**src/rtl/alu_pkg.sv**
```systemverilog
// Shared types and constants for the serial ALU packet deserializer.
package alu_pkg;

  typedef enum logic [2:0] {
    ST_IDLE,
    ST_TYPE,
    ST_PAYLOAD,
    ST_STOP,
    ST_WAIT_IDLE
  } state_e;

  typedef enum logic {
    PKT_DATA = 1'b0,
    PKT_CTRL = 1'b1
  } pkt_type_e;

  // Low four coefficients of x^4+x+1; the x^4 term is implicit.
  localparam logic [3:0] CRC_POLY = 4'b0011;

  localparam int PKT_LEN  = 11;
  localparam int PAY_BITS = PKT_LEN - 3;

  localparam int ERR_DATA_BIT  = 0;
  localparam int ERR_CRC_BIT   = 1;
  localparam int ERR_FRAME_BIT = 2;

  function automatic logic [2:0] err_mask(input int idx);
    return 3'(1) << idx;
  endfunction

endpackage

```
**src/rtl/alu_crc4_serial.sv**
```systemverilog
// Serial CRC-4 LFSR (x^4+x+1), one message bit per enabled cycle; synchronous clear wins over enable.
// Only built when ALU_RX_CRC_EN is defined.
`ifdef ALU_RX_CRC_EN
module alu_crc4_serial
  import alu_pkg::*;
(
  input  logic       clk,
  input  logic       clr,
  input  logic       en,
  input  logic       bit_in,
  output logic [3:0] rem
);

  always_ff @(posedge clk) begin
    if (clr) begin
      rem <= 4'b0000;
    end else if (en) begin
      rem <= {rem[2:0], 1'b0} ^ ({4{rem[3] ^ bit_in}} & CRC_POLY);
    end
  end

endmodule
`endif

```
**src/rtl/alu_packet_deser.sv**
```systemverilog
// Deserializes NDATA data packets plus one control packet into ALU operands; o_valid pulses one
// cycle after the reporting stop bit, no backpressure. CRC checking is compiled in with ALU_RX_CRC_EN.
module alu_packet_deser
  import alu_pkg::*;
#(
  parameter int NDATA = 8
) (
  input  logic        clk,
  input  logic        rst,
  input  logic        i_sin,
  output logic [31:0] o_a,
  output logic [31:0] o_b,
  output logic [2:0]  o_op,
  output logic        o_valid,
  output logic [2:0]  o_err
);

  localparam int SR_W  = NDATA * 8;
  localparam int CNT_W = $clog2(NDATA + 1);
  localparam logic [CNT_W-1:0] NDATA_CNT = CNT_W'(NDATA);

  state_e           state;
  pkt_type_e        pkt_type;
  logic [2:0]       bit_cnt;
  logic [7:0]       pay;
  logic [CNT_W-1:0] data_cnt;
  logic [SR_W-1:0]  sr;
  logic             crc_ok;

`ifdef ALU_RX_CRC_EN
  logic       crc_clr;
  logic       crc_en;
  logic       crc_bit;
  logic [3:0] crc_rem;

  // Control payload contributes {1'b1, op}: its leading 0 is replaced by the marker bit and the
  // trailing crc field is not fed into the remainder.
  always_comb begin
    crc_en  = (state == ST_PAYLOAD) && (pkt_type == PKT_DATA || bit_cnt < 3'd4);
    crc_bit = (pkt_type == PKT_CTRL && bit_cnt == 3'd0) ? 1'b1 : i_sin;
    crc_clr = rst || (state == ST_STOP &&
              (!i_sin || pkt_type == PKT_CTRL || data_cnt == NDATA_CNT));
  end

  alu_crc4_serial u_crc (
    .clk    (clk),
    .clr    (crc_clr),
    .en     (crc_en),
    .bit_in (crc_bit),
    .rem    (crc_rem)
  );

  assign crc_ok = (crc_rem == pay[3:0]);
`else
  assign crc_ok = 1'b1;
`endif

  always_ff @(posedge clk) begin
    if (rst) begin
      state    <= ST_IDLE;
      pkt_type <= PKT_DATA;
      bit_cnt  <= '0;
      pay      <= '0;
      data_cnt <= '0;
      sr       <= '0;
      o_a      <= '0;
      o_b      <= '0;
      o_op     <= '0;
      o_valid  <= 1'b0;
      o_err    <= '0;
    end else begin
      o_valid <= 1'b0;
      case (state)
        ST_IDLE: begin
          if (!i_sin) state <= ST_TYPE;
        end
        ST_TYPE: begin
          pkt_type <= pkt_type_e'(i_sin);
          bit_cnt  <= '0;
          state    <= ST_PAYLOAD;
        end
        ST_PAYLOAD: begin
          pay     <= {pay[6:0], i_sin};
          bit_cnt <= bit_cnt + 3'd1;
          if (bit_cnt == 3'(PAY_BITS - 1)) state <= ST_STOP;
        end
        ST_STOP: begin
          if (!i_sin) begin
            // Framing error discards the frame and waits for the line to idle high.
            o_valid  <= 1'b1;
            o_err    <= err_mask(ERR_FRAME_BIT);
            data_cnt <= '0;
            sr       <= '0;
            state    <= ST_WAIT_IDLE;
          end else begin
            state <= ST_IDLE;
            if (pkt_type == PKT_DATA) begin
              if (data_cnt == NDATA_CNT) begin
                o_valid  <= 1'b1;
                o_err    <= err_mask(ERR_DATA_BIT);
                data_cnt <= '0;
                sr       <= '0;
              end else begin
                sr       <= {sr[SR_W-9:0], pay};
                data_cnt <= data_cnt + 1'b1;
              end
            end else begin
              o_valid  <= 1'b1;
              data_cnt <= '0;
              sr       <= '0;
              if (data_cnt != NDATA_CNT) begin
                o_err <= err_mask(ERR_DATA_BIT);
              end else if (!crc_ok) begin
                o_err <= err_mask(ERR_CRC_BIT);
              end else begin
                o_err <= '0;
                o_a   <= sr[SR_W-1 -: 32];
                o_b   <= sr[31:0];
                o_op  <= pay[6:4];
              end
            end
          end
        end
        ST_WAIT_IDLE: begin
          if (i_sin) state <= ST_IDLE;
        end
        default: state <= ST_IDLE;
      endcase
    end
  end

endmodule

```
**config.mk**
```make
export PLATFORM = asap7
export DESIGN_NAME = alu_packet_deser
export DESIGN_NICKNAME = d
export VERILOG_FILES = /design/src/rtl/alu_pkg.sv /design/src/rtl/alu_crc4_serial.sv /design/src/rtl/alu_packet_deser.sv
export SDC_FILE = /design/constraint.sdc
export NUM_CORES = 1
export LEC_CHECK = 0
export BUFFER_PORTS_ARGS = -buffer_cell BUFx4_ASAP7_75t_R
export CAP_MARGIN = 20
export CORE_AREA = 0.5 0.5 16.3 16.5
export CORNER = BC
export CTS_CLUSTER_SIZE = 25
export DETAILED_ROUTE_END_ITERATION = 8
export DIE_AREA = 0 0 16.8 17
export MAX_ROUTING_LAYER = M5
export PLACE_DENSITY_LB_ADDON = 0.2
export SLEW_MARGIN = 20
export SYNTH_ARGS = -nofsm -noshare
export SYNTH_HDL_FRONTEND = slang
export SYNTH_SLANG_ARGS = --single-unit
```
**constraint.sdc**
```tcl
# times in ps, capacitances in fF
create_clock -name clk -period 440 [get_ports clk]
set_input_delay 44 -clock clk [delete_from_list [all_inputs] [get_ports clk]]
set_output_delay 44 -clock clk [all_outputs]
set_load 2 [all_outputs]
```
==> key figures, run 1 <==
Final layout
  • Net count, final: 739
  • Post-layout util: 43.8%
  • Diodes inserted: 0
  • Finished Cell Area: 110 um2
  • Share of layout cells above drive strength 1: 27.0%
  • Area added between synthesis and finish: 12.4%

Worst setup path
  • CP endpoint kind: flop
  • CP Data Arrival Time: 309 ps
  • Critical Path RT: 495 ps
  • Slowest CP cell: DFFHQNx1
  • Max incr delay on CP: 51 ps
  • Startpoint Class: flop
  • Crit path kind: flop to flop
  • Worst path top cell family by delay: simple AND/OR/NAND/NOR gates
  • R2R Setup Slk: 186 ps
  • Max Fanout on Critical Path: 41
  • CP Cell Sequence: AND2x4 > AND4x2 > NAND2x2 > BUFx6f > AOI211x1
  • Crit path buffers/inverters: 1

Global routing
  • Largest net degree at the start of global routing: 71
  • Total congestion overflow: 0
  • Number of global-route vias before repair: 5765
  • Total GRT Usage: 9.96%
  • Global-route wire length before repair: 2840 um

Routing
  • DR vias/cell: 6.92
  • Routed Antenna Nets: 0
  • Pre-antenna DRT Iters: 4
  • DRC Markers: 0
  • Avg WL per Cell: 2.02 um
  • First-iteration detailed-routing DRC count: 120
  • Via count: 5997
  • Final wirelength: 1760 um

Die
  • Io pins: 74
  • DIE AREA: 286 um2
  • Rows: 59
  • Die height: 17 um
  • Initial Util: 39.0%
  • Core Area: 250 um2
  • Chip width: 16.8 um

Pwr
  • Power per cell area: 10700 nW/um2
  • Leakage power: 66.7 nW
  • Peak VDD IR: 2.93 mV

STA
  • Peak Freq: 3940 MHz
  • Fin Setup TNS: 0 ps
  • Endpoints failing hold: 0
  • Period utilization: 57.7%
  • Final setup fails: 0
  • Clk_skew: 4.09 ps
  • RSZ-0062 raised after global routing: false
  • Tmin final: 254 ps
  • Slew of the pin with the lowest slew margin: 206 ps
  • Worst slew margin: 35.6%
  • Pins over their slew limit: 0

Placement
  • Hpwl dp: 1100 um
  • Placer's final routability congestion estimate: 0.546
  • Port-buffer cells: 72
  • Dpl cell area: 104 um2

Yosys
  • Synthesized cell area: 97.6 um2
  • Yosys Warn Count: 1
  • Post-synthesis sequential area ratio: 45.7%
  • Mean Syn Cell Area: 0.139 um2
  • Mapped Nets: 705
  • Top FF cell, synth: DFFHQNx1
  • Fraction of registers with async set/reset: 0%
  • Most frequent cell after synthesis: DFFHQNx1
  • #FFs+latches synth: 153
  • Synth cell count leaders: DFFHQNx1 (153), INVx1 (85), AND3x1 (76)
  • Largest cells by area after synthesis: DFFHQNx1 (46%), AOI211x1 (12%), AOI21x1 (8.1%)
  • Synth top area share: 45.7%
  • Synth cell types: 30
  • Leading area contributor after synthesis: DFFHQNx1
  • Syn Inst Count: 702

CTS
  • Post-CTS sizing: 0
  • Worst-Skew Late Latency: 63 ps
  • CTS Buffer Depth: 2
  • Post-CTS setup buffers: 0
  • CTS Hold Bufs: 0
  • Total CTS buffers: 17
  • Worst-path clk slew: 13 ps
  • Htree depth: 4
  • # clock sinks: 153
  • CTS root buf: BUFx4
  • CTS tree: done

Hold path
  • Worst hold path type: input port to flop

Run status
  • Status: finished clean

Flow run
  • Max Cap Violations: 0
-- path summary, 6_finish.rpt --
check,from,end,cells after the start
hold reg to reg,o_b[6],o_b[6],1
setup / recovery,data_cnt[1],o_a[28],5
setup reg to reg,data_cnt[1],o_a[28],5
hold / removal,i_sin,pay[0],2
-- metrics by stage --
step | setup WS, ps | cells | power [mW] | hold slack (ps)
final | 186 | 867 | 1.17 | 12.4
after global routing | 180 | 867 | 1.19 | 9.14
after CTS | 201 | 867 | 1.17 | 11.0
after detailed placement | 198 | 835 | 0.627 | 40.1
after global placement | 201 | 835 | 0.626 | 40.3
after floorplan | 263 | 702 | 0.626 | 39.1
-- registers in the layout, indices dropped and copies added, names as in the netlist --
| signal | cells |
|---|---|
| pay | 8 |
| o_op | 3 |
| state | 3 |
| data_cnt | 4 |
| o_err | 2 |
| sr | 64 |
| o_valid | 1 |
| o_a | 32 |
| bit_cnt | 3 |
| pkt_type | 1 |
| o_b | 32 |
-- placed cells by master (no fill, tap or decap), types with 3 or more instances in the layout --
| master | netlist | routed |
|---|---|---|
| DFFHQNx1 | 153 | 153 |
| OR2x2 | 66 | 66 |
| BUFx10 | 0 | 16 |
| BUFx6f | 6 | 3 |
| INVx3 | 0 | 4 |
| AND3x1 | 76 | 76 |
| BUFx4 | 0 | 73 |
| OA211x2 | 12 | 12 |
| AO21x1 | 6 | 6 |
| AOI211x1 | 67 | 67 |
| BUFx4f | 3 | 5 |
| INVx1 | 85 | 85 |
| OR3x1 | 66 | 66 |
| AOI21x1 | 68 | 68 |
| BUFx3 | 5 | 4 |
| OAI21x1 | 3 | 3 |
| NAND2x1 | 15 | 15 |
| BUFx24 | 0 | 3 |
-- cell families after synthesis --
group	after synthesis	share of synthesized area (%)
xor gates and xnor gates	1	0.164
DFF	153	45.7
AOI/OAI and AO/OA	162	23.4
other	1	0.0448
and+or+nand+nor	235	21.4
buffers and inverters	150	9.31
-- per-layer routing --
metal  track usage, %  routed length [um]
M2               17.8                 760
M3               15.3                 866
M4               2.37                  86
M5               1.99                  41
M6                  -                   0
M7                  -                   0
-- area by class of cell --
cell class | count | area (um2)
Fill cell | 1203 | 141
Timing Repair Buffer | 79 | 8.14
Clock buffer | 26 | 5.34
Clock inverter | 6 | 0.510
Tie cell | 1 | 0.0437
Tap cell | 118 | 3.44
Sequential cell | 153 | 44.6
Inverter | 86 | 3.78
Multi-Input combinational cell | 398 | 43.8
-- report_power, final --
group	switching, mW	internal (mW)	leakage, nW	total [mW]
sequential	0.00790	0.537	25.2	0.545
combinational	0.0466	0.0194	36.1	0.0660
clock	0.215	0.343	5.43	0.558
total	0.270	0.899	66.7	1.17
Note: power is estimated with default switching activity, not from simulation.
==> run 2: changes to the inputs <==
clock period = 240 ps   (was 440 ps; I/O delays follow)
==> run 2 against run 1 <==
Against the previous run: combinational power rose by 95%; global-route usage barely moved; sequential power rose by 83%; clock power rose by 110%; final cell count rose by 1.5%; sequential cell count did not move; sequential share of layout area fell by 0.85 points; critical path depth did not move; total power rose by 95%; routed wire length fell by 0.85%; clock skew fell by 0.055 ps; critical endpoint is now sr[2]; largest cell class unchanged.
==> key figures, run 2 (synthesized netlist as in run 1, its figures left out) <==
Run status
  • Status: finished clean

CTS
  • Post-CTS setup buffers: 0 (unchanged)
  • CTS tree: done
  • Post-CTS sizing: 0 (unchanged)
  • CTS Buffer Depth: 2 (unchanged)
  • Htree depth: 4 (unchanged)
  • Worst-Skew Late Latency: 63 ps (about the same)
  • CTS root buf: BUFx4
  • CTS Hold Bufs: 2 (+2)
  • # clock sinks: 153 (unchanged)
  • Worst-path clk slew: 13 ps (about the same)
  • Total CTS buffers: 17 (unchanged)

Final layout
  • Net count, final: 752 (+1.8%)
  • Most frequent cells in the layout: DFFHQNx1 (153), INVx1 (85), AND3x1 (76)
  • Finished Cell Area: 112 um2 (+2.1%)
  • Post-layout util: 44.7% (+0.94 points)
  • Diodes inserted: 0 (unchanged)
  • Share of layout cells above drive strength 1: 28.2% (+1.2 points)
  • Largest regs: sr: 64 flops, o_a: 32 flops, o_b: 32 flops
  • Fill count: 1224 (+1.7%)
  • Max FFs per register: 64 (unchanged)
  • Largest Register: sr
  • Commonest non-fill, non-tap cell in the layout: DFFHQNx1
  • Area added between synthesis and finish: 14.8%

Die
  • Chip width: 16.8 um (unchanged)
  • Core Area: 250 um2 (unchanged)
  • Rows: 59 (unchanged)
  • Initial Util: 39.0% (unchanged)
  • DIE AREA: 286 um2 (unchanged)
  • Io pins: 74 (unchanged)
  • Die height: 17 um (unchanged)

STA
  • Clk_skew: 4.04 ps (-0.0546 ps)
  • Tmin final: 217 ps (-36.9 ps)
  • Peak Freq: 4610 MHz (+17%)
  • Slew of the pin with the lowest slew margin: 133 ps (-72.6 ps)
  • Hold Slack: 2.07 ps (-10.4 ps)
  • Pins over their slew limit: 0 (unchanged)
  • Endpoints failing hold: 0 (unchanged)
  • Final setup fails: 0 (unchanged)
  • RSZ-0062 raised after global routing: false
  • Fin Setup TNS: 0 ps (unchanged)
  • Period utilization: 90.3% (+33 points)
  • Worst slew margin: 58.3% (+23 points)

Routing
  • DR vias/cell: 6.83 (-1.2%)
  • Avg WL per Cell: 1.98 um (-2.3%)
  • First-iteration detailed-routing DRC count: 84 (-30%)
  • DRC Markers: 0 (unchanged)
  • Final wirelength: 1740 um (-0.85%)
  • Routed Antenna Nets: 0 (unchanged)
  • Via count: 6013 (+0.27%)
  • Pre-antenna DRT Iters: 4 (unchanged)

Worst setup path
  • Worst path top cell family by delay: simple AND/OR/NAND/NOR gates
  • CP endpoint kind: flop
  • Slowest CP cell: DFFHQNx1
  • CP Cell Sequence: INVx2 > OR3x2 > BUFx6f > OR3x1 > AOI21x1
  • Max Fanout on Critical Path: 35 (-15%)
  • CP Data Arrival Time: 264 ps (-45 ps)
  • Critical Path RT: 287 ps (-208 ps)
  • R2R Setup Slk: 23 ps (-163 ps)
  • Startpoint Class: flop
  • Crit path buffers/inverters: 2 (+1)
  • Max incr delay on CP: 57 ps (+6 ps)
  • Crit path kind: flop to flop
  • FF-to-FF path depth: 5 (unchanged)
  • WP depth: 5 (unchanged)

Pwr
  • Peak VDD IR: 6.18 mV (+110%)
  • Leakage power: 69.8 nW (+4.7%)
  • Power, Total: 2.27 mW (+95%)
  • Power per cell area: 20300 nW/um2 (+91%)

Global routing
  • Number of global-route vias before repair: 5738 (-0.47%)
  • Total congestion overflow: 0 (unchanged)
  • Global-route wire length before repair: 2830 um (-0.32%)
  • Total GRT Usage: 9.95% (about the same)
  • Largest net degree at the start of global routing: 68 (-4.2%)

Placement
  • Dpl cell area: 105 um2 (+1.3%)
  • Port-buffer cells: 72 (unchanged)
  • Hpwl dp: 1160 um (+5.4%)
  • Placer's final routability congestion estimate: 0.556 (+1.7%)

Flow run
  • Max Cap Violations: 0 (unchanged)

Hold path
  • Worst hold path type: input port to flop
  • Hold depth: 3 (+1)
run 2: changes by cell type in the layout (fill, tap and decap cells not counted):
cell	before	now
INVx3	4	1
BUFx2	1	3
BUFx6f	3	10
BUFx12	0	6
BUFx3	4	8
BUFx4f	5	2
run 2: power by group:
part           internal (mW)  switching [mW]  leakage [nW]
clock                  0.759           0.387          6.39
sequential             0.984          0.0152          25.2
combinational         0.0426          0.0867          38.2
run 2: path summary, 6_finish.rpt:
kind,from,to
hold reg to reg,o_b[17],o_b[17]
setup / recovery,state[2],sr[2]
setup reg to reg,state[2],sr[2]
hold / removal,rst,sr[9]
run 2: per-stage QoR:
step / std cells / setup slack, ps
after floorplan: 702 / 63.0
after global placement: 846 / 46.1
after detailed placement: 846 / 41.1
after CTS: 880 / 35.8
after global routing: 880 / 22.3
final: 880 / 23.2
run 2: routing by layer:
metal  wire length [um]  track usage, %  vias to the layer above
M2                  754            18.0                     3282
M1                    -               -                     2463
M5                   45            2.27                        0
M3                  856            15.1                      210
M7                    0               -                        -
M4                   83            2.01                       58
M6                    0               -                        0
run 2: cell type report:
class,instances,area (um2),share of cell area (%)
Sequential cell,153,44.6,39.8
Timing Repair Buffer,92,9.65,8.62
Inverter,86,3.78,3.37
Multi-Input combinational cell,398,43.8,39.1
Tap cell,118,3.44,3.07
Clock buffer,29,6.39,5.70
Clock inverter,3,0.292,0.260
Tie cell,1,0.0437,0.0390
run 2: worst reg2reg max path: stages, from the launching register on:
cell and delay (ps):
DFFHQNx1 57, INVx2 12, OR3x2 43, BUFx6f 35, OR3x1 44, AOI21x1 9
==> run 3: changes to the inputs <==
ABC_AREA = 1   (was not set)
CORE_AREA = 0.5 0.5 17 17.2   (was 0.5 0.5 16.3 16.5)
DIE_AREA = 0 0 17.5 17.7   (was 0 0 16.8 17)
==> run 3 against run 2 <==
Against the previous run: count of clock-buffer cells in the layout decreased by 6; sequential share of layout area decreased by 3.7 points; synthesized cell count increased by 19%; worst hold slack improved by 1.5 ps.
==> key figures, run 3 <==
CTS
  • Post-CTS sizing: 0 (unchanged)
  • CTS tree: done
  • Total CTS buffers: 17 (unchanged)
  • CTS root buf: BUFx4
  • CTS Buffer Depth: 2 (unchanged)
  • Htree depth: 4 (unchanged)
  • Worst-path clk slew: 13 ps (about the same)
  • # clock sinks: 153 (unchanged)
  • Worst-Skew Late Latency: 64 ps (+2 ps)

Global routing
  • Number of global-route vias before repair: 6170 (+7.5%)
  • Global-route wire length before repair: 3000 um (+6.0%)
  • Largest net degree at the start of global routing: 61 (-10%)
  • Total GRT Usage: 9.74% (-0.21 points)
  • Total congestion overflow: 0 (unchanged)

Routing
  • First-iteration detailed-routing DRC count: 133 (+58%)
  • Pre-antenna DRT Iters: 3 (-1)
  • Routed Antenna Nets: 0 (unchanged)
  • Final wirelength: 1830 um (+5.4%)
  • Avg WL per Cell: 1.78 um (-10%)
  • Via count: 6373 (+6.0%)
  • DR vias/cell: 6.17 (-9.7%)
  • DRC Markers: 0 (unchanged)

Yosys
  • Largest cells by area after synthesis: DFFHQNx1 (42%), NAND2x1 (12%), NAND3x1 (10%)
  • #FFs+latches synth: 153 (unchanged)
  • Yosys Warn Count: 1 (unchanged)
  • Syn Inst Count: 836 (+19%)
  • Synth cell count leaders: DFFHQNx1 (153), INVx1 (150), NAND2x1 (144)
  • Synthesized cell area: 107 um2 (+10%)
  • Leading area contributor after synthesis: DFFHQNx1
  • Fraction of registers with async set/reset: 0% (unchanged)
  • Mean Syn Cell Area: 0.128 um2 (-7.6%)
  • Top FF cell, synth: DFFHQNx1
  • Most frequent cell after synthesis: DFFHQNx1
  • Synth top area share: 41.6% (-4.2 points)
  • Synth cell types: 23 (-23%)
  • Post-synthesis sequential area ratio: 41.6% (-4.2 points)
  • Mapped Nets: 839 (+19%)

Pwr
  • Power per cell area: 19100 nW/um2 (-6.1%)
  • Leakage power: 80.9 nW (+16%)
  • Peak VDD IR: 6.05 mV (-2.2%)
  • Power, Total: 2.35 mW (+3.4%)

Placement
  • Dpl cell area: 117 um2 (+12%)
  • Hpwl dp: 1260 um (+8.1%)
  • Dpl ws: 38.7 ps (-2.39 ps)
  • Placed Instances: 998 (+18%)
  • Port-buffer cells: 72 (unchanged)
  • Placer's final routability congestion estimate: 0.563 (+1.2%)

Die
  • Die height: 17.7 um (+4.1%)
  • Chip width: 17.5 um (+4.2%)
  • Core Area: 270 um2 (+8.0%)
  • Initial Util: 39.7% (+0.74 points)
  • DIE AREA: 310 um2 (+8.5%)
  • Io pins: 74 (unchanged)
  • Rows: 61 (+3.4%)

Worst setup path
  • CP Data Arrival Time: 277 ps (+14 ps)
  • Max incr delay on CP: 48 ps (-10 ps)
  • Critical Path RT: 293 ps (+6 ps)
  • Crit path kind: flop to flop
  • Worst Setup SP: state[1]
  • Max Fanout on Critical Path: 60 (+71%)
  • Startpoint Class: flop
  • Slowest CP cell: DFFHQNx1
  • CP Cell Sequence: INVx2 > NAND2x2 > NOR2x2 > BUFx24 > NAND2x1 > AND3x1
  • R2r startpoint: state[1]
  • CP endpoint kind: flop

STA
  • RSZ-0062 raised after global routing: false
  • Slew of the pin with the lowest slew margin: 138 ps (+4.21 ps)
  • Final setup fails: 0 (unchanged)
  • Clk_skew: 5.74 ps (+1.70 ps)
  • Endpoints failing hold: 0 (unchanged)
  • Fin Setup TNS: 0 ps (unchanged)
  • Worst slew margin: 57.0% (-1.3 points)
  • Peak Freq: 4460 MHz (-3.4%)
  • Hold Slack: 3.57 ps (+1.49 ps)
  • Period utilization: 93.5% (+3.2 points)
  • Pins over their slew limit: 0 (unchanged)
  • Tmin final: 224 ps (+7.62 ps)
  • Final setup margin: 15.6 ps (-7.62 ps)

Final layout
  • Area added between synthesis and finish: 14.9% (about the same)
  • Net count, final: 901 (+20%)
  • Max FFs per register: 64 (unchanged)
  • Finished Layout Cells: 1033 (+17%)
  • Largest regs: sr: 64 flops, o_a: 32 flops, o_b: 32 flops
  • Share of layout cells above drive strength 1: 17.3% (-11 points)
  • Finished Cell Area: 123 um2 (+10%)
  • Largest Register: sr
  • Diodes inserted: 0 (unchanged)
  • Most frequent cells in the layout: DFFHQNx1 (153), INVx1 (150), NAND2x1 (143)
  • Commonest non-fill, non-tap cell in the layout: DFFHQNx1
  • Post-layout util: 45.6% (+0.88 points)

Hold path
  • Worst hold path type: input port to flop
  • Hold Startpoint: rst

Flow run
  • Max Cap Violations: 0 (unchanged)

Run status
  • Status: finished clean
==> run 3: worst paths after layout <==
| path | slack, ps | depth (start not counted) | to |
|---|---|---|---|
| setup / recovery | 16 | 6 | sr[20] |
| hold / removal | 4 | 4 | o_err[2] |
| setup reg to reg | 16 | 6 | sr[20] |
| hold reg to reg | 38 | 1 | pay[7] |
==> run 3: metal layers <==
layer / part of all wire [%] / vias up / global-route usage (%) / routed length (um)
M4: 4.3 / 64 / 2.00 / 78
M3: 50 / 179 / 14.9 / 910
M5: 2.1 / 0 / 1.92 / 39
M6: 0 / 0 / - / 0
M2: 44 / 3395 / 17.8 / 805
M1: - / 2735 / - / -
M7: 0 / - / - / 0
==> run 3: cell families after synthesis <==
group	synth area share [%]
buf+inv	10.8
compound gates	17.9
other cells	0.0407
flops	41.6
xor+xnor	0.299
simple gates	29.4
==> run 3: timing repair <==
action | CTS | global route
hold endpoints to repair | 5 | 0
hold buffers | 3 | 0
setup buffers | 0 | 0
setup endpoints to repair | 0 | 0
==> run 3: area by class of cell <==
cell class	count	area, um2
Clock buffer	23	4.94
Clock inverter	9	0.889
Fill cell	1408	147
Inverter	151	6.62
Multi-Input combinational cell	469	51.5
Sequential cell	153	44.6
Tap cell	122	3.56
Tie cell	1	0.0437
Timing Repair Buffer	105	11.2
==> run 3: where the power goes <==
part	switching, mW	internal [mW]	leakage [nW]
clock	0.424	0.608	5.45
sequential	0.0481	1.03	25.2
combinational	0.149	0.0890	50.3
total	0.621	1.73	80.9
==> run 3: worst max-delay path: cells and delay by family (launching register included) <==
kind | cells | cell delay [ps]
and+or+nand+nor | 4 | 79
DFF | 1 | 48
buffers and inverters | 2 | 46
